The PDK used here is ASAP7 with modified .lib files: the timing, capacitance and power values were changed, while the .lef, .gds and wire RC files are unchanged. All results below are for the modified .lib, and differ from what the original PDK gives.

[src/rtl/sw_alloc_rr_if.sv]
// Allocator-side bundle: per-input flit requests and downstream credits in,
// per-input grants, crossbar selects and per-output lock flags out.
interface sw_alloc_rr_if #(
  parameter int NPORT = 5,
  parameter int IDW   = 3,
  parameter int EMPW  = 3
);
  logic [NPORT-1:0]      req;
  logic [NPORT-1:0]      head;
  logic [NPORT-1:0]      tail;
  logic [NPORT*IDW-1:0]  dest;
  logic [NPORT*EMPW-1:0] empl;
  logic [NPORT-1:0]      grant;
  logic [NPORT-1:0]      out_valid;
  logic [NPORT*IDW-1:0]  out_sel;
  logic [NPORT-1:0]      alloc;

  modport master (
    output req, head, tail, dest, empl,
    input  grant, out_valid, out_sel, alloc
  );

  modport slave (
    input  req, head, tail, dest, empl,
    output grant, out_valid, out_sel, alloc
  );
endinterface

[src/rtl/sw_alloc_rr.sv]
// Wormhole switch allocator for the 5-port mesh router. One arbiter per
// output port runs in parallel; each holds its output for a whole packet
// once a multi-flit head wins, and uses its own round-robin pointer.

// Single-output arbiter: IDLE round-robin among eligible heads, LOCKED
// forwarding of the owning input's flits until its tail passes.
module sw_alloc_out #(
  parameter int NPORT = 5,
  parameter int IDW   = 3,
  parameter int EMPW  = 3,
  parameter int OIDX  = 0
) (
  input  logic                      clk,
  input  logic                      reset,
  input  logic [NPORT-1:0]          req,
  input  logic [NPORT-1:0]          head,
  input  logic [NPORT-1:0]          tail,
  input  logic [NPORT-1:0][IDW-1:0] dest,
  input  logic [EMPW-1:0]           empl,
  input  logic [NPORT-1:0]          busy,
  output logic [NPORT-1:0]          gnt,
  output logic                      valid,
  output logic [IDW-1:0]            sel,
  output logic                      locked,
  output logic [IDW-1:0]            owner
);
  typedef enum logic {IDLE, LOCKED} state_t;

  state_t           state, nxt_state;
  logic [IDW-1:0]   owner_q, nxt_owner;
  logic [IDW-1:0]   ptr_q, nxt_ptr;
  logic [NPORT-1:0] cand;
  logic             found;
  logic [IDW-1:0]   win;

  // A head is a candidate only if it targets this output and its input is
  // not already streaming a packet through some other output.
  always_comb begin
    cand = '0;
    for (int i = 0; i < NPORT; i++)
      cand[i] = req[i] & head[i] & (dest[i] == IDW'(OIDX)) & ~busy[i];
  end

  // Grant selection and next-state; reset forces the comb outputs quiet.
  always_comb begin
    gnt       = '0;
    valid     = 1'b0;
    sel       = '0;
    found     = 1'b0;
    win       = '0;
    nxt_state = state;
    nxt_owner = owner_q;
    nxt_ptr   = ptr_q;
    if (!reset) begin
      if (state == LOCKED) begin
        // Owner flits go here regardless of their dest/head bits.
        if (req[owner_q] && empl != '0) begin
          gnt[owner_q] = 1'b1;
          valid        = 1'b1;
          sel          = owner_q;
          if (tail[owner_q]) nxt_state = IDLE;
        end
      end else if (empl != '0) begin
        // Scan ptr, ptr+1, ... wrapping at NPORT; first candidate wins.
        for (int k = 0; k < NPORT; k++) begin
          if (!found && cand[(int'(ptr_q) + k) % NPORT]) begin
            found = 1'b1;
            win   = IDW'((int'(ptr_q) + k) % NPORT);
          end
        end
        if (found) begin
          gnt[win] = 1'b1;
          valid    = 1'b1;
          sel      = win;
          nxt_ptr  = (win == IDW'(NPORT - 1)) ? '0 : win + 1'b1;
          // Single-flit packets never take the lock.
          if (!tail[win]) begin
            nxt_state = LOCKED;
            nxt_owner = win;
          end
        end
      end
    end
  end

  // Lock state, owner and round-robin pointer registers.
  always_ff @(posedge clk) begin
    if (reset) begin
      state   <= IDLE;
      owner_q <= '0;
      ptr_q   <= '0;
    end else begin
      state   <= nxt_state;
      owner_q <= nxt_owner;
      ptr_q   <= nxt_ptr;
    end
  end

  assign locked = (state == LOCKED);
  assign owner  = owner_q;
endmodule

module sw_alloc_rr #(
  parameter int NPORT = 5,
  parameter int IDW   = 3,
  parameter int EMPW  = 3
) (
  input  logic          clk,
  input  logic          reset,
  sw_alloc_rr_if.slave  bus
);
  logic [NPORT-1:0][IDW-1:0]   dest_a;
  logic [NPORT-1:0][EMPW-1:0]  empl_a;
  logic [NPORT-1:0][NPORT-1:0] gnt_a;
  logic [NPORT-1:0][IDW-1:0]   sel_a;
  logic [NPORT-1:0][IDW-1:0]   owner_a;
  logic [NPORT-1:0]            valid_a;
  logic [NPORT-1:0]            locked_a;
  logic [NPORT-1:0]            busy;
  logic [NPORT-1:0]            grant_v;

  // Flat bus fields share the packed-array bit layout (field i at [IDW*i +: IDW]).
  assign dest_a = bus.dest;
  assign empl_a = bus.empl;

  // An input is busy while any locked output names it as owner.
  always_comb begin
    busy = '0;
    for (int o = 0; o < NPORT; o++)
      for (int i = 0; i < NPORT; i++)
        if (locked_a[o] && owner_a[o] == IDW'(i)) busy[i] = 1'b1;
  end

  for (genvar o = 0; o < NPORT; o++) begin : g_out
    sw_alloc_out #(
      .NPORT(NPORT), .IDW(IDW), .EMPW(EMPW), .OIDX(o)
    ) u_out (
      .clk    (clk),
      .reset  (reset),
      .req    (bus.req),
      .head   (bus.head),
      .tail   (bus.tail),
      .dest   (dest_a),
      .empl   (empl_a[o]),
      .busy   (busy),
      .gnt    (gnt_a[o]),
      .valid  (valid_a[o]),
      .sel    (sel_a[o]),
      .locked (locked_a[o]),
      .owner  (owner_a[o])
    );
  end

  // Each input targets one output at most, so OR-ing per-output grants is exact.
  always_comb begin
    grant_v = '0;
    for (int o = 0; o < NPORT; o++) grant_v = grant_v | gnt_a[o];
  end

  assign bus.grant     = grant_v;
  assign bus.out_valid = valid_a;
  assign bus.out_sel   = sel_a;
  assign bus.alloc     = locked_a;
endmodule

[src/flat_wrapper.sv]
// flat-port wrapper written by rule: the top's interface ports become plain ports
module sw_alloc_rr_flat 
#(
  parameter int NPORT = 5,
  parameter int IDW   = 3,
  parameter int EMPW  = 3
)
  (clk, reset, bus_req, bus_head, bus_tail, bus_dest, bus_empl, bus_grant, bus_out_valid, bus_out_sel, bus_alloc);
  sw_alloc_rr_if #(.NPORT(NPORT), .IDW(IDW), .EMPW(EMPW)) bus_i ();
  input  logic clk;
  input  logic reset;
  input wire logic [$bits(bus_i.req)-1:0] bus_req;
  input wire logic [$bits(bus_i.head)-1:0] bus_head;
  input wire logic [$bits(bus_i.tail)-1:0] bus_tail;
  input wire logic [$bits(bus_i.dest)-1:0] bus_dest;
  input wire logic [$bits(bus_i.empl)-1:0] bus_empl;
  output wire logic [$bits(bus_i.grant)-1:0] bus_grant;
  output wire logic [$bits(bus_i.out_valid)-1:0] bus_out_valid;
  output wire logic [$bits(bus_i.out_sel)-1:0] bus_out_sel;
  output wire logic [$bits(bus_i.alloc)-1:0] bus_alloc;
  assign bus_i.req = bus_req;
  assign bus_i.head = bus_head;
  assign bus_i.tail = bus_tail;
  assign bus_i.dest = bus_dest;
  assign bus_i.empl = bus_empl;
  assign bus_grant = bus_i.grant;
  assign bus_out_valid = bus_i.out_valid;
  assign bus_out_sel = bus_i.out_sel;
  assign bus_alloc = bus_i.alloc;
  sw_alloc_rr #(.NPORT(NPORT), .IDW(IDW), .EMPW(EMPW)) u_core (.clk(clk), .reset(reset), .bus(bus_i));
endmodule
[config.mk]
export PLATFORM = asap7
export DESIGN_NAME = sw_alloc_rr_flat
export DESIGN_NICKNAME = d
export VERILOG_FILES = /design/src/rtl/sw_alloc_rr_if.sv /design/src/rtl/sw_alloc_rr.sv /design/src/flat_wrapper.sv
export SDC_FILE = /design/constraint.sdc
export NUM_CORES = 1
export LEC_CHECK = 0
export ABC_AREA = 1
export BC_NLDM_LIB_FILES = /design/modified/asap7sc7p5t_AO_RVT_FF_nldm_211120.lib /design/modified/asap7sc7p5t_INVBUF_RVT_FF_nldm_220122.lib /design/modified/asap7sc7p5t_OA_RVT_FF_nldm_211120.lib /design/modified/asap7sc7p5t_SIMPLE_RVT_FF_nldm_211120.lib /design/modified/asap7sc7p5t_SEQ_RVT_FF_nldm_220123.lib
export BUFFER_PORTS_ARGS = -buffer_cell BUFx2_ASAP7_75t_R
export CAP_MARGIN = 30
export CORE_MARGIN = 1
export CORE_UTILIZATION = 40
export CORNER = BC
export CTS_BUF_LIST = BUFx4_ASAP7_75t_R BUFx8_ASAP7_75t_R BUFx16f_ASAP7_75t_R
export CTS_CLUSTER_DIAMETER = 40
export CTS_CLUSTER_SIZE = 30
export DETAILED_ROUTE_END_ITERATION = 16
export SLEW_MARGIN = 15
export SYNTH_ARGS = -nofsm -noshare
export SYNTH_HDL_FRONTEND = slang
export SYNTH_HIERARCHICAL = 1
export SYNTH_MINIMUM_KEEP_SIZE = 0
export SYNTH_SLANG_ARGS = --single-unit
[constraint.sdc]
# times in ps, capacitances in fF
create_clock -name clk -period 455 [get_ports clk]
set_input_delay 45.5 -clock clk [delete_from_list [all_inputs] [get_ports clk]]
set_output_delay 45.5 -clock clk [all_outputs]
set_load 1 [all_outputs]
[asap7_excerpts/config.mk]
# Some lines of asap7/config.mk
# The design's config.mk overrides what is set with ?=.
export DONT_USE_CELLS          = *x1p*_ASAP7* *xp*_ASAP7*
export DONT_USE_CELLS          += SDF* ICG*
export IO_PLACER_H             ?= M4
export IO_PLACER_V             ?= M5
export MIN_ROUTING_LAYER       ?= M2
export MIN_CLK_ROUTING_LAYER   ?= M4
export MAX_ROUTING_LAYER       ?= M7
[asap7_excerpts/tech.lef]
# Some lines of asap7/lef/asap7_tech_1x_201209.lef
LAYER M2
  TYPE ROUTING ;
  DIRECTION HORIZONTAL ;
  WIDTH 0.018 ;
  PITCH 0.045 0.036 ;
END M2
LAYER M3
  TYPE ROUTING ;
  DIRECTION VERTICAL ;
  PITCH 0.036 ;
  WIDTH 0.018 ;
END M3
LAYER M4
  TYPE ROUTING ;
  DIRECTION HORIZONTAL ;
  PITCH 0.048 ;
  WIDTH 0.024 ;
END M4
LAYER M5
  TYPE ROUTING ;
  DIRECTION VERTICAL ;
  PITCH 0.048 ;
  WIDTH 0.024 ;
END M5
LAYER M6
  TYPE ROUTING ;
  DIRECTION HORIZONTAL ;
  PITCH 0.064 ;
  WIDTH 0.032 ;
END M6
LAYER M7
  TYPE ROUTING ;
  DIRECTION VERTICAL ;
  PITCH 0.064 ;
  WIDTH 0.032 ;
  TYPE ROUTING ;
  DIRECTION VERTICAL ;
END M7
# Some lines of asap7/lef/asap7sc7p5t_28_R_1x_220121a.lef
SITE asap7sc7p5t
  CLASS CORE ;
  SIZE 0.054 BY 0.270 ;
END asap7sc7p5t
[asap7_excerpts/setRC.tcl]
# Some lines of asap7/setRC.tcl
# kohm/um and fF/um, for estimates until the routed wires are extracted.
set_layer_rc -layer M2 -resistance 4.62311E-02 -capacitance 1.84542E-01
set_layer_rc -layer M3 -resistance 3.63251E-02 -capacitance 1.53955E-01
set_layer_rc -layer M4 -resistance 2.03083E-02 -capacitance 1.89434E-01
set_layer_rc -layer M5 -resistance 1.93005E-02 -capacitance 1.71593E-01
set_layer_rc -layer M6 -resistance 1.18619E-02 -capacitance 1.76146E-01
set_layer_rc -layer M7 -resistance 1.25311E-02 -capacitance 1.47030E-01
set_wire_rc -signal -resistance 3.23151E-02 -capacitance 1.73323E-01
set_wire_rc -clock -resistance 5.13971E-02 -capacitance 1.44549E-01
[asap7_excerpts/modified/cells.lib]
/* modified .lib (not the original values) */
/* Excerpt of the modified library that the flow read. Cells: for some kinds of gate, the type with
   the most total area after synthesis of the first run. It also covers part of the worst setup path
   after synthesis of the first run. Some of that path's arcs have their delay table, with only the
   index points near the path's slews and loads. Further tables are examples, with their first few
   index points only. All files have the units and conditions of the first. Other cells, attributes
   and tables are omitted. */
/* /design/modified/asap7sc7p5t_AO_RVT_FF_nldm_211120.lib (modified) */
library (asap7sc7p5t_AO_RVT_FF_nldm_211120) {
  delay_model : table_lookup;
  capacitive_load_unit (1,ff);
  leakage_power_unit : "1pW";
  time_unit : "1ps";
  voltage_unit : "1V";
  nom_voltage : 0.77;
  lu_table_template (delay_template_7x7_x1) {
    variable_1 : input_net_transition;
    variable_2 : total_output_net_capacitance;
  }
  power_lut_template (power_template_7x7_x1) {
    variable_1 : input_transition_time;
    variable_2 : total_output_net_capacitance;
  }
  cell (AOI21x1_ASAP7_75t_R) {
    area : 0.11664;
    leakage_power () {
      value : 167.241;
    }
    pin (Y) {
      direction : output;
      function : "(!A1 * !B) + (!A2 * !B)";
      timing () {
        related_pin : "A2";
        timing_sense : negative_unate;
        timing_type : combinational;
        cell_rise (delay_template_7x7_x1) {
          index_1 ("5, 10, 20");
          index_2 ("0.72, 1.44, 2.88");
          values ( \
            "6.7426, 8.39977, 11.6938", \
            "7.81016, 9.48989, 12.7811", \
            "9.42021, 11.3609, 14.919" \
          );
        }
      }
      internal_power () {
        related_pin : "B";
        when : "(!A1 * !A2)";
        rise_power (power_template_7x7_x1) {
          index_1 ("5, 10, 20");
          index_2 ("0.36, 0.72, 1.44");
          values ( \
            "0.574896, 0.58336, 0.592157", \
            "0.565221, 0.569917, 0.578201", \
            "0.572735, 0.574415, 0.577429" \
          );
        }
      }
    }
    pin (A1) {
      direction : input;
      capacitance : 1.38856;
    }
    pin (A2) {
      direction : input;
      capacitance : 1.22054;
    }
    pin (B) {
      direction : input;
      capacitance : 1.39061;
    }
  }
}
/* /design/modified/asap7sc7p5t_INVBUF_RVT_FF_nldm_220122.lib (modified) */
library (asap7sc7p5t_INVBUF_RVT_FF_nldm_211120) {
  lu_table_template (delay_template_7x7_x1) {
    variable_1 : input_net_transition;
    variable_2 : total_output_net_capacitance;
  }
  cell (BUFx6f_ASAP7_75t_R) {
    area : 0.1458;
    leakage_power () {
      value : 550.562;
    }
    pin (Y) {
      direction : output;
      function : "A";
      timing () {
        related_pin : "A";
        timing_sense : positive_unate;
        timing_type : combinational;
        cell_rise (delay_template_7x7_x1) {
          index_1 ("10, 20");
          index_2 ("2.88, 5.76, 11.52, 23.04");
          values ( \
            "18.7501, 21.2346, 25.5152, 33.4429", \
            "22.4769, 24.9901, 29.2893, 37.2651" \
          );
        }
      }
    }
    pin (A) {
      direction : input;
      capacitance : 1.49314;
    }
  }
  cell (INVx1_ASAP7_75t_R) {
    area : 0.04374;
    leakage_power () {
      value : 38.161;
    }
    pin (Y) {
      direction : output;
      function : "!A";
      timing () {
        related_pin : "A";
        timing_sense : negative_unate;
        timing_type : combinational;
        cell_rise (delay_template_7x7_x1) {
          index_1 ("40, 80");
          index_2 ("1.44, 2.88");
          values ( \
            "19.8482, 27.6585", \
            "26.8194, 37.2307" \
          );
        }
      }
    }
    pin (A) {
      direction : input;
      capacitance : 0.635856;
    }
  }
}
/* /design/modified/asap7sc7p5t_OA_RVT_FF_nldm_211120.lib (modified) */
library (asap7sc7p5t_OA_RVT_FF_nldm_211120) {
  lu_table_template (delay_template_7x7_x1) {
    variable_1 : input_net_transition;
    variable_2 : total_output_net_capacitance;
  }
  cell (OA21x2_ASAP7_75t_R) {
    area : 0.10206;
    leakage_power () {
      value : 149.175;
    }
    pin (Y) {
      direction : output;
      function : "(A1 * B) + (A2 * B)";
      timing () {
        related_pin : "A1";
        timing_sense : positive_unate;
        timing_type : combinational;
        cell_rise (delay_template_7x7_x1) {
          index_1 ("5, 10, 20");
          index_2 ("1.44, 2.88, 5.76");
          values ( \
            "17.2003, 19.9833, 24.7503", \
            "18.8075, 21.5912, 26.3545", \
            "21.8889, 24.6439, 29.3975" \
          );
        }
      }
    }
    pin (A1) {
      direction : input;
      capacitance : 0.77913;
    }
    pin (A2) {
      direction : input;
      capacitance : 0.817097;
    }
    pin (B) {
      direction : input;
      capacitance : 0.801764;
    }
  }
}
/* /design/modified/asap7sc7p5t_SIMPLE_RVT_FF_nldm_211120.lib (modified) */
library (asap7sc7p5t_SIMPLE_RVT_FF_nldm_250407) {
  lu_table_template (delay_template_7x7) {
    variable_1 : input_net_transition;
    variable_2 : total_output_net_capacitance;
  }
  power_lut_template (power_template_7x7) {
    variable_1 : input_transition_time;
    variable_2 : total_output_net_capacitance;
  }
  cell (AND2x2_ASAP7_75t_R) {
    area : 0.08748;
    cell_leakage_power : 175.468;
    leakage_power () {
      value : 175.468;
    }
    pin (Y) {
      direction : output;
      function : "(A * B)";
      internal_power () {
        related_pin : "B";
        rise_power (power_template_7x7) {
          index_1 ("5, 10, 20");
          index_2 ("1.44, 2.88");
          values ( \
            "0.606348, 0.626596", \
            "0.597179, 0.614878", \
            "0.585641, 0.596588" \
          );
        }
      }
    }
    pin (A) {
      direction : input;
      capacitance : 0.503319;
    }
    pin (B) {
      direction : input;
      capacitance : 0.51354;
    }
  }
  cell (AND4x1_ASAP7_75t_R) {
    area : 0.10206;
    pin (Y) {
      direction : output;
      function : "(A * B * C * D)";
      timing () {
        related_pin : "D";
        timing_sense : positive_unate;
        timing_type : combinational;
        cell_rise (delay_template_7x7) {
          index_1 ("10, 20");
          index_2 ("1.44, 2.88");
          values ( \
            "20.0176, 23.8864", \
            "20.8494, 24.7152" \
          );
        }
      }
    }
    pin (A) {
      direction : input;
      capacitance : 0.585255;
    }
    pin (B) {
      direction : input;
      capacitance : 0.546335;
    }
    pin (C) {
      direction : input;
      capacitance : 0.544779;
    }
    pin (D) {
      direction : input;
      capacitance : 0.56075;
    }
  }
  cell (NAND2x1_ASAP7_75t_R) {
    area : 0.08748;
    cell_leakage_power : 123.409;
    leakage_power () {
      value : 123.409;
    }
    pin (Y) {
      direction : output;
      function : "(!A) + (!B)";
      internal_power () {
        related_pin : "B";
        rise_power (power_template_7x7) {
          index_1 ("5, 10");
          index_2 ("0.72, 1.44");
          values ( \
            "0.269352, 0.294488", \
            "0.245665, 0.267473" \
          );
        }
      }
    }
    pin (A) {
      direction : input;
      capacitance : 1.44583;
    }
    pin (B) {
      direction : input;
      capacitance : 1.44794;
    }
  }
  cell (NAND3x1_ASAP7_75t_R) {
    area : 0.16038;
    pin (Y) {
      direction : output;
      function : "(!A) + (!B) + (!C)";
      timing () {
        related_pin : "C";
        timing_sense : negative_unate;
        timing_type : combinational;
        cell_rise (delay_template_7x7) {
          index_1 ("5, 10, 20");
          index_2 ("1.44, 2.88, 5.76");
          values ( \
            "10.2149, 13.3534, 19.4795", \
            "11.5012, 14.6577, 20.8099", \
            "14.206, 17.3707, 23.5319" \
          );
        }
      }
    }
    pin (A) {
      direction : input;
      capacitance : 1.90371;
    }
    pin (B) {
      direction : input;
      capacitance : 1.85183;
    }
    pin (C) {
      direction : input;
      capacitance : 1.78677;
    }
  }
  cell (NOR2x1_ASAP7_75t_R) {
    area : 0.08748;
    cell_leakage_power : 55.5062;
    leakage_power () {
      value : 55.5062;
    }
    pin (Y) {
      direction : output;
      function : "(!A * !B)";
      timing () {
        related_pin : "B";
        timing_sense : negative_unate;
        timing_type : combinational;
        cell_rise (delay_template_7x7) {
          index_1 ("10, 20");
          index_2 ("1.44, 2.88, 5.76");
          values ( \
            "12.4477, 17.4843, 27.3268", \
            "15.7113, 21.6063, 31.4976" \
          );
        }
      }
    }
    pin (A) {
      direction : input;
      capacitance : 1.48164;
    }
    pin (B) {
      direction : input;
      capacitance : 1.5017;
    }
  }
  cell (OR3x1_ASAP7_75t_R) {
    area : 0.08748;
    cell_leakage_power : 134.692;
    leakage_power () {
      value : 134.692;
    }
    pin (Y) {
      direction : output;
      function : "(A) + (B) + (C)";
      timing () {
        related_pin : "A";
        timing_sense : positive_unate;
        timing_type : combinational;
        cell_rise (delay_template_7x7) {
          index_1 ("5, 10, 20");
          index_2 ("0.72, 1.44, 2.88");
          values ( \
            "13.5803, 16.4099, 21.7135", \
            "15.4934, 18.3265, 23.6403", \
            "18.1065, 20.9804, 26.367" \
          );
        }
      }
    }
    pin (A) {
      direction : input;
      capacitance : 0.62101;
    }
    pin (B) {
      direction : input;
      capacitance : 0.582528;
    }
    pin (C) {
      direction : input;
      capacitance : 0.613955;
    }
  }
  cell (XOR2x1_ASAP7_75t_R) {
    area : 0.17496;
    cell_leakage_power : 202.486;
    leakage_power () {
      value : 202.486;
    }
    pin (Y) {
      direction : output;
      function : "(A * !B) + (!A * B)";
      timing () {
        related_pin : "A";
        timing_sense : non_unate;
        timing_type : combinational;
        cell_rise (delay_template_7x7) {
          index_1 ("5, 10");
          index_2 ("0.72, 1.44, 2.88");
          values ( \
            "10.6386, 13.2206, 18.2171", \
            "12.1204, 14.7142, 19.749" \
          );
        }
      }
    }
    pin (A) {
      direction : input;
      capacitance : 2.00653;
    }
    pin (B) {
      direction : input;
      capacitance : 2.00237;
    }
  }
}
/* /design/modified/asap7sc7p5t_SEQ_RVT_FF_nldm_220123.lib (modified) */
library (asap7sc7p5t_SEQ_RVT_FF_nldm_220123) {
  lu_table_template (delay_template_7x7) {
    variable_1 : input_net_transition;
    variable_2 : total_output_net_capacitance;
  }
  cell (DFFHQNx1_ASAP7_75t_R) {
    area : 0.2916;
    leakage_power () {
      value : 197.414;
    }
    pin (QN) {
      direction : output;
      function : "IQN";
      timing () {
        related_pin : "CLK";
        timing_sense : non_unate;
        timing_type : rising_edge;
        cell_rise (delay_template_7x7) {
          index_1 ("5, 10, 20");
          index_2 ("2.88, 5.76");
          values ( \
            "43.8089, 53.199", \
            "45.3944, 54.8056", \
            "48.0708, 57.4625" \
          );
        }
      }
    }
    pin (CLK) {
      direction : input;
      capacitance : 0.52201;
    }
    pin (D) {
      direction : input;
      capacitance : 0.62135;
    }
    ff (IQN,IQNN) {
      clocked_on : "CLK";
      next_state : "!D";
    }
  }
}
(results with the modified .lib)
## The excerpt's cells in the synthesized netlist of the first run

Cells by type:

| cell | number | total area (um^2) |
|---|---|---|
| NAND2x1 | 245 | 21.433 |
| AOI21x1 | 174 | 20.295 |
| AND2x2 | 172 | 15.047 |
| DFFHQNx1 | 35 | 10.206 |
| NAND3x1 | 56 | 8.981 |
| INVx1 | 166 | 7.261 |
| NOR2x1 | 35 | 3.062 |
| OA21x2 | 29 | 2.960 |
| BUFx6f | 17 | 2.479 |
| AND4x1 | 16 | 1.633 |
| OR3x1 | 4 | 0.350 |
| XOR2x1 | 1 | 0.175 |
| types not in the excerpt (30) | 321 | 34.350 |
| all cells | 1271 | 128.231 |

## Cell delays on the worst setup path before layout of the first run

Ideal clock, no wire load.

| start of the path | value |
|---|---|
| path type | reg-to-output |
| clock arrival at the launching flip-flop | 0.0 ps |

Arcs:

| cell | pins | edges | slew at the input (ps) | fanout | load (fF) | arc delay (ps) |
|---|---|---|---|---|---|---|
| DFFHQNx1 | CLK -> QN | rise -> rise | 0.0 | 4 | 3.10 | 42.9 |
| INVx1 | A -> Y | rise -> fall | 27.9 | 7 | 5.79 | 30.6 |
| INVx1 | A -> Y | fall -> rise | 42.5 | 2 | 1.47 | 20.4 |
| AND2x2 | A -> Y | rise -> rise | 24.8 | 1 | 1.45 | 14.4 |
| NAND2x1 | B -> Y | rise -> fall | 7.5 | 1 | 0.56 | 4.2 |
| AND3x1 | C -> Y | fall -> fall | 4.9 | 1 | 1.45 | 10.7 |
| NAND2x1 | B -> Y | fall -> rise | 7.6 | 5 | 4.91 | 14.7 |
| INVx1 | A -> Y | rise -> fall | 27.7 | 1 | 0.49 | 9.3 |
| AND2x2 | A -> Y | fall -> fall | 11.2 | 1 | 1.72 | 13.9 |
| NAND3x1 | C -> Y | fall -> rise | 6.4 | 4 | 4.97 | 18.2 |
| INVx1 | A -> Y | rise -> fall | 31.2 | 2 | 2.09 | 18.1 |
| NAND2x1 | A -> Y | fall -> rise | 22.3 | 1 | 1.37 | 11.9 |
| AOI21x1 | A1 -> Y | rise -> fall | 13.2 | 1 | 1.22 | 8.4 |
| AOI21x1 | A2 -> Y | fall -> rise | 10.4 | 2 | 1.20 | 9.0 |
| AND4x1 | D -> Y | rise -> rise | 11.6 | 1 | 1.49 | 20.3 |
| BUFx6f | A -> Y | rise -> rise | 12.1 | 5 | 8.06 | 23.7 |
| NAND3x1 | A -> Y | rise -> fall | 16.9 | 4 | 2.57 | 9.7 |
| AND3x1 | A -> Y | fall -> fall | 16.4 | 1 | 0.78 | 10.8 |
| BUFx3 | A -> Y | fall -> fall | 5.2 | 5 | 5.38 | 23.8 |
| NOR2x1 | B -> Y | fall -> rise | 17.9 | 3 | 3.66 | 23.4 |
| NAND2x1 | B -> Y | rise -> fall | 34.4 | 2 | 2.44 | 11.8 |
| AOI21x1 | A2 -> Y | fall -> rise | 15.6 | 1 | 1.83 | 11.5 |
| NOR3x1 | B -> Y | rise -> fall | 22.8 | 1 | 1.45 | 20.0 |
| NAND2x1 | B -> Y | fall -> rise | 24.4 | 1 | 1.00 | 9.4 |

| end of the path | value |
|---|---|
| arrival | 391.1 ps |
| data required time | 409.5 ps |
| setup slack | 18.4 ps |

(results with the modified .lib)
==> results of run 1 <==
cell usage in the layout (no fill, tap or decap), types with 7 or more instances in the layout:
master / netlist / final
AND2x2: 172 / 161
AND2x4: 11 / 22
AND3x1: 89 / 78
AND3x4: 3 / 13
AND4x1: 16 / 9
AND4x2: 0 / 7
AO21x1: 51 / 51
AOI21x1: 174 / 174
AOI22x1: 13 / 13
BUFx2: 10 / 54
BUFx3: 2 / 114
BUFx6f: 17 / 14
DFFHQNx1: 35 / 35
INVx1: 166 / 134
INVx2: 25 / 52
INVx3: 10 / 14
INVx4: 8 / 8
NAND2x1: 245 / 236
NAND2x2: 26 / 35
NAND3x1: 56 / 52
NAND3x2: 5 / 9
NOR2x1: 35 / 31
OA21x2: 29 / 29
OAI21x1: 19 / 19
what timing repair did:
item	4_1_cts	5_1_grt
setup buffers	34	13
endpoints found under the setup margin	24	23
gates resized for setup	116	23
pin swaps	66	37
path summary, 6_finish.rpt:
path / start / to / slack, ps / cells past startpoint
max reg2reg: u_core/g_out[0].u_out/owner[0] / u_core/g_out[2].u_out/owner[1] / 25 / 24
min: bus_empl[12] / u_core/g_out[4].u_out/locked / 26 / 6
min reg2reg: u_core/g_out[1].u_out/owner[2] / u_core/g_out[1].u_out/owner[2] / 70 / 3
max: u_core/g_out[0].u_out/owner[0] / bus_grant[0] / -49 / 22
registers in the layout, indices dropped and copies added (netlist names):
register and flops:
u_core/g_out.u_out/locked 5, u_core/g_out.u_out/owner 15, u_core/g_out.u_out/ptr_q 15
per-layer routing:
metal	part of all wire	wire length (µm)	vias to the layer above
M1	-	-	4432
M2	0.41	1390	5846
M3	0.49	1660	576
M4	0.083	281	45
M5	0.017	56	0
M6	0	0	0
M7	0	0	-
report_power, final:
group	internal [mW]	total, mW	switching [mW]
registers	0.237	0.316	0.0789
clock network	0.0518	0.0992	0.0474
logic	2.19	4.49	2.30
worst min-delay path, cell delays in order:
cell and delay (ps):
BUFx2 16, NOR3x1 14, AOI21x1 9, NAND2x1 6, OAI21x1 10, AOI21x1 7
cells by family after synthesis:
kind of cell              count (synthesis)
and+or+nand+nor                         679
AOI/OAI and AO/OA                       307
buffers and inverters                   248
DFF                                      35
xor gates and xnor gates                  2
final cells by class:
class	instances	area [µm²]
multi-input combinational	988	107
clock buffer	6	0.685
tap	132	3.85
inverter	216	11.5
fill	1795	169
clock inverter	1	0.0729
timing repair buffer	183	16.2
sequential	35	10.2
metrics by stage:
| stage | power (mW) | TNS [ps] | std cells | hold WS, ps |
|---|---|---|---|---|
| 5_1_grt | 5.05 | -829 | 1561 | 23.6 |
| 3_3_place_gp | 4.17 | 0 | 1508 | 60.0 |
| 6_report | 4.91 | -453 | 1561 | 26.0 |
| 3_5_place_dp | 4.18 | 0 | 1508 | 60.7 |
| 2_1_floorplan | 3.75 | 0 | 1271 | 46.5 |
| 4_1_cts | 4.74 | -416 | 1549 | 23.4 |
==> flow_metrics.tcl, run 1 <==
set metrics [dict create \
    status "finished, violations left" \
    violations "setup timing" \
    clockBufferDepth 2 \
    p_leak_nw 202 \
    root_buffer "BUFx4" \
    crit_slowest_cell "DFFHQNx1" \
    netlist_top_cells_area "NAND2x1 17%, AOI21x1 16%, AND2x2 12%, DFFHQNx1 8.0%, NAND3x1 7.0%" \
    avgSynthCellArea_um2 0.101 \
    final_util 0.468 \
    areaGrowthSynthToFinish_pct 16.3 \
    first_pass_iters 4 \
    cts_tree "done" \
    drc 0 \
    worstPathRequired_ps 410 \
    core_um2 319 \
    htree_levels 2 \
    finalHoldViolations 0 \
    synth_compound_area_frac 0.273 \
    syn-instance-count 1271 \
    rsz0062_at_grt "true" \
    synth_common_cells "245 x NAND2x1, 174 x AOI21x1, 172 x AND2x2" \
    cp-end-kind "primary output" \
    crit_fanout 6 \
    n_antenna_cell 0 \
    postCtsHoldBufs 0 \
    ys_ff_latch 35 \
    setup.worst_path.start_class "register" \
    stdcell_area_um2 149 \
    ir_drop_mv 8.60 \
    use_m4 0.0192 \
    ys.flop_type "DFFHQNx1" \
    netlist_area_um2 128 \
    crit_buf_inv 4 \
    placed_cell_area_um2 139 \
    power_density_nw_per_um2 32900 \
    post-synth-top-count-cell "NAND2x1" \
    post-dp-hpwl_mm 2.81 \
    critical_path.top_delay_family "simple AND/OR/NAND/NOR gates" \
    drv_slew 0 \
    grt_start_max_net_pins 20 \
    start_util 0.403 \
    grt_pass1_vias 10100 \
    path_class "register to primary output" \
    worst_clock_skew_ps 3.43 \
    layout_min_cycle_time_ps 504 \
    worstMarginPinSlew_ps 136 \
    antenna_left 0 \
    vias_per_cell 6.98 \
    slowest_delay_ps 48 \
    nets 1476 \
    io_buffers 76 \
    slew_headroom 0.575 \
    placementRows 66 \
    synthSimpleGateAreaFrac 0.530 \
    crit_chain "INVx2, INVx1, AND3x1, AOI22x1, NAND2x1, BUFx3, NOR2x1, NAND3x1, AOI21x1, NAND2x1, NAND2x1, AOI21x1, AND3x4, NAND2x2, OR2x2, AND3x1, AND2x2, AO21x1, AND2x4, NOR2x2, NAND2x1, BUFx3" \
    synth_fa_ha_area_frac 0 \
    grt_use_m3 0.213 \
    yosys.area.top_type_share 0.167 \
    drv_cap 0 \
    cts_num_sinks 35 \
    async_reset_ff_frac 0 \
    synth_comb_area_leader "simple AND/OR/NAND/NOR gates" \
    clk_latency_ps 68 \
    drt_iter0_markers 215 \
    grt_usage 0.104 \
    min_path_type "input pin to register" \
    routed_wl_mm 3.39 \
    gp_congestion 0.578 \
    synth-seq-area-share 0.0796 \
    fp.dieW_um 19.9 \
    ys_warn_count 38 \
    grt.overflow.total 0 \
    worst_slack_ps -49.0 \
    synth_nets 1318 \
    finalSetupViolations 20 \
    ios 77 \
    num_vias 10900 \
    die_y_um 19.9 \
    busiest_layer "M2" \
    yosysTopAreaCell "NAND2x1" \
    critical_path.most_common_cell "NAND2x1" \
    use_m2 0.251 \
    cts_buffers 5 \
    avgRoutedWirePerCell_um 2.17 \
    synth_cell_types 42 \
    post-place-ws_ps 7.40 \
    drive_above_1_share 0.395 \
    min_period_over_period 1.11 \
    clk_pin_slew_ps 27 \
    critPathArrivalTime_ps 459 \
    grt_pass1_wl_mm 5.17 \
    synthXorXnorAreaFrac 0.00262 \
    dieArea_um2 396 \
    max_freq_ghz 1.98 \
]
Note: power is estimated with default switching activity, not from simulation.
==> run 2: changes to the inputs <==
clock period = 460 ps   (was 455 ps; I/O delays follow)
(results with the modified .lib)
==> flow_metrics.tcl, run 2 (synthesis gave the netlist of run 1 again) <==
set metrics [dict create \
    avgRoutedWirePerCell_um 2.15 \
    finalSetupViolations 18 \
    slew_headroom 0.681 \
    ir_drop_mv 8.16 \
    rsz0062_at_grt "true" \
    power_density_nw_per_um2 32200 \
    start_util 0.403 \
    placed_cell_area_um2 138 \
    setup.worst_path.start_class "register" \
    gp_congestion 0.587 \
    drc 0 \
    cp-end-kind "primary output" \
    vias_per_cell 7.03 \
    max_freq_ghz 2.01 \
    layout_min_cycle_time_ps 498 \
    clk_latency_ps 69 \
    antenna_left 0 \
    first_pass_iters 5 \
    worstMarginPinSlew_ps 102 \
    tns_ps -323 \
    worst_clock_skew_ps 5.50 \
    drive_above_1_share 0.412 \
    ios 77 \
    final_cell_mix "231 x NAND2x1, 174 x AOI21x1, 161 x AND2x2" \
    io_buffers 76 \
    placementRows 66 \
    die_y_um 19.9 \
    cts_buffers 5 \
    grt.overflow.total 0 \
    core_um2 319 \
    drt_iter0_markers 183 \
    p_leak_nw 209 \
    status "finished, violations left" \
    min_period_over_period 1.08 \
    final_util 0.475 \
    clk_pin_slew_ps 29 \
    worstPathRequired_ps 414 \
    worst_slack_ps -38.2 \
    grt_pass1_wl_mm 5.13 \
    cts_num_sinks 35 \
    crit_fanout 6 \
    critPathArrivalTime_ps 452 \
    multiInputGateArea_um2 108 \
    hold-worst-slack_ps 18.1 \
    finalHoldViolations 0 \
    areaGrowthSynthToFinish_pct 18.1 \
    violations "setup timing" \
    ff_latch_area_um2 10.2 \
    drv_slew 0 \
    fp.dieW_um 19.9 \
    root_buffer "BUFx4" \
    htree_levels 2 \
    drv_cap 0 \
    nets 1482 \
    grt_start_max_net_pins 16 \
    num_vias 11000 \
    grt_pass1_vias 9915 \
    n_antenna_cell 0 \
    stdcell_area_um2 151 \
    fillers 1758 \
    min_path_type "input pin to register" \
    cts_tree "done" \
    grt_usage 0.103 \
    routed_wl_mm 3.37 \
    final_common_cell "NAND2x1" \
    post-dp-hpwl_mm 2.77 \
    clockBufferDepth 2 \
    path_class "register to primary output" \
    total_power_mw 4.87 \
    dieArea_um2 396 \
]
==> run 2: cell types whose count changed in the layout (fill, tap and decap cells not counted), sizes merged <==
cell  delta
BUF      +7
==> run 2: repair_timing <==
action | in CTS | in global routing
gates resized for setup | 121 | 50
setup endpoints to repair | 24 | 22
hold buffers | 0 | 0
setup buffers | 37 | 26
pin swaps | 58 | 71
==> run 2: area by class of cell <==
type / instances / share of cell area
Timing Repair Buffer: 189 / 0.113
Sequential cell: 35 / 0.0675
Tap cell: 132 / 0.0254
Clock inverter: 1 / 0.000578
Clock buffer: 7 / 0.00568
Multi-Input combinational cell: 988 / 0.711
Inverter: 216 / 0.0770
==> run 2: layer usage <==
| layer | vias up | global-route usage | wire length [µm] |
|---|---|---|---|
| M1 | 4438 | - | - |
| M2 | 5959 | 0.245 | 1360 |
| M3 | 566 | 0.211 | 1660 |
| M4 | 49 | 0.0214 | 287 |
| M5 | 2 | 0.0180 | 60 |
| M6 | 2 | 0 | 0 |
| M7 | - | 0 | 0 |
==> run 2: worst paths after layout <==
check | from | cells after the start | slack, ps | endpoint
hold reg to reg | u_core/g_out[1].u_out/owner[2] | 2 | 54 | u_core/g_out[1].u_out/owner[2]
setup / recovery | u_core/g_out[0].u_out/owner[2] | 22 | -38 | bus_grant[0]
hold / removal | reset | 2 | 18 | u_core/g_out[3].u_out/locked
setup reg to reg | u_core/g_out[4].u_out/owner[0] | 25 | 27 | u_core/g_out[1].u_out/owner[1]
==> run 2: worst max-delay path, stage by stage (launching register included) <==
cell and delay, ps:
DFFHQNx1 49, INVx2 14, INVx3 12, AND3x1 17
AOI22x1 9, NAND2x1 16, BUFx3 27, NOR2x1 15
NAND3x1 23, AOI21x1 14, NAND2x1 11, NAND2x1 8
AOI21x1 19, AND3x4 22, NAND2x2 5, OR2x2 25
AND3x1 13, AND2x2 13, AO21x1 13, AND2x4 13
NOR2x2 11, NAND2x1 6, BUFx3 18
==> run 2: report_power, final <==
part	internal [mW]	switching, mW	total (mW)
sequential	0.235	0.0798	0.315
combinational	2.16	2.29	4.44
clock	0.0649	0.0477	0.113
==> run 2: stage by stage <==
| stage | std cells | setup WS, ps |
|---|---|---|
| global route | 1568 | -55.1 |
| finish | 1568 | -38.2 |
| detailed placement | 1498 | 6.42 |
| CTS | 1543 | -44.7 |
| global placement | 1498 | 11.6 |
| floorplan | 1271 | 22.9 |
==> run 3: changes to the inputs <==
BUFFER_PORTS_ARGS = -buffer_cell BUFx4_ASAP7_75t_R   (was -buffer_cell BUFx2_ASAP7_75t_R)
clock period = 470 ps   (was 460 ps; I/O delays follow)
(results with the modified .lib)
==> flow_metrics.tcl, run 3 (synthesis gave the netlist of run 1 again) <==
set metrics [dict create \
    min_path_type "input pin to register" \
    htree_levels 2 \
    finalHoldViolations 0 \
    areaGrowthSynthToFinish_pct 18.6 \
    core_um2 319 \
    avgRoutedWirePerCell_um 2.17 \
    grt_pass1_wl_mm 5.10 \
    worstPathRequired_ps 423 \
    crit_chain "INVx2, INVx2, AND2x2, NAND2x1, AND3x1, NAND2x1, BUFx3, NOR2x1, NAND3x1, AOI21x1, NAND2x1, NAND2x1, AOI21x1, AND3x4, NAND2x2, OR2x2, AND3x4, AND2x4, AO21x1, AND2x2, NOR3x1, NAND2x1, BUFx4f" \
    grt_start_max_net_pins 31 \
    stdcell_area_um2 152 \
    clk_latency_ps 68 \
    setup.worst_path.start_class "register" \
    use_m4 0.0197 \
    final_util 0.478 \
    placementRows 66 \
    min_period_over_period 1.07 \
    pwr-share-comb 0.916 \
    drt_iter0_markers 172 \
    post-place-ws_ps 2.30 \
    critical_path.most_common_cell "NAND2x1" \
    drive_above_1_share 0.401 \
    total_power_mw 4.75 \
    layout_min_cycle_time_ps 504 \
    drv_slew 0 \
    max_freq_ghz 1.99 \
    p_int_mw 2.40 \
    crit_slowest_cell "DFFHQNx1" \
    slew_headroom 0.582 \
    start_util 0.403 \
    rsz0062_at_grt "true" \
    p_clk_frac 0.018 \
    pwr-share-seq 0.065 \
    p_leak_nw 211 \
    clk_pin_slew_ps 28 \
    fp.dieW_um 19.9 \
    routed_wl_mm 3.38 \
    finalSetupViolations 13 \
    use_m2 0.252 \
    io_buffers 76 \
    cts_buffers 5 \
    worst_slack_ps -33.5 \
    nets 1473 \
    switchingPower_mw 2.35 \
    ir_drop_mv 6.97 \
    grt.overflow.total 0 \
    crit_buf_inv 4 \
    gp_congestion 0.600 \
    power_density_nw_per_um2 31200 \
    placedCellCount 1483 \
    worstHoldStart "reset" \
    cts_num_sinks 35 \
    switching_share 0.495 \
    root_buffer "BUFx4" \
    status "finished, violations left" \
    slowest_delay_ps 48 \
    instances_no_fill 1559 \
    num_vias 11000 \
    grt_usage 0.103 \
    placed_cell_area_um2 139 \
    hold-worst-slack_ps 31.6 \
    antenna_left 0 \
    ios 77 \
    worst_clock_skew_ps 3.76 \
    violations "setup timing" \
    path_class "register to primary output" \
    crit_fanout 6 \
    critical_path.top_delay_family "simple AND/OR/NAND/NOR gates" \
    n_antenna_cell 0 \
    clockBufferDepth 2 \
    reg2reg_from "u_core/g_out[2].u_out/owner[0]" \
    critPathArrivalTime_ps 457 \
    grt_use_m3 0.207 \
    crit_start "u_core/g_out[2].u_out/owner[0]" \
    dieArea_um2 396 \
    cp-end-kind "primary output" \
    tns_ps -205 \
    final_cell_mix "233 x NAND2x1, 174 x AOI21x1, 160 x AND2x2" \
    drv_cap 0 \
    die_y_um 19.9 \
    final_common_cell "NAND2x1" \
    cts_tree "done" \
    post-dp-hpwl_mm 2.75 \
    worstMarginPinSlew_ps 134 \
    vias_per_cell 7.03 \
    drc 0 \
    first_pass_iters 4 \
    grt_pass1_vias 9696 \
    busiest_layer "M2" \
]
==> run 3: cell count changes in the layout (fill, tap and decap cells not counted), sizes merged <==
cell / previous run / this run
BUF: 196 / 185
INV: 217 / 219
==> run 3: metal layers <==
metal | part of all wire | wire length [µm] | vias to the layer above
M1 | - | - | 4424
M2 | 0.42 | 1410 | 5914
M3 | 0.49 | 1660 | 572
M4 | 0.078 | 264 | 51
M5 | 0.015 | 50 | 2
M6 | 0.00030 | 1 | 0
M7 | 0 | 0 | -
==> run 3: layout make-up <==
| class | count | area, µm² |
|---|---|---|
| repair buffers | 180 | 18.5 |
| inverters | 216 | 11.6 |
| well taps | 132 | 3.85 |
| fillers | 1702 | 166 |
| clock buffers | 5 | 0.510 |
| flip-flops and latches | 35 | 10.2 |
| clock inverters | 3 | 0.204 |
| multi-input cells | 988 | 107 |
==> run 3: power by group through the flow <==
stage                     combinational (mW)  sequential [mW]  clock [mW]
after detailed placement                3.67            0.315           0
after global placement                  3.66            0.315           0
after CTS                               4.08            0.309      0.0872
after global routing                    4.48            0.313      0.0909
after floorplan                         3.36            0.264           0
final                                   4.35            0.310      0.0869
==> run 3: repair_timing <==
| item | 4_1_cts | 5_1_grt |
|---|---|---|
| gates resized for setup | 121 | 52 |
| setup endpoints to repair | 24 | 20 |
| setup buffers | 42 | 28 |
| pin swaps | 62 | 76 |
| hold buffers | 0 | 0 |
==> run 3: worst reg2reg max path: cells and delay by family, from the launching register on <==
family	cells	stage delay [ps]
and+or+nand+nor	16	205
DFF	1	48
AOI/OAI and AO/OA	4	57
buffers and inverters	5	105
==> run 3: worst paths after layout <==
path,to,slack (ps),cells past startpoint
max,bus_grant[0],-34,23
min,u_core/g_out[0].u_out/locked,32,2
max reg2reg,u_core/g_out[1].u_out/owner[0],45,25
min reg2reg,u_core/g_out[4].u_out/locked,59,3
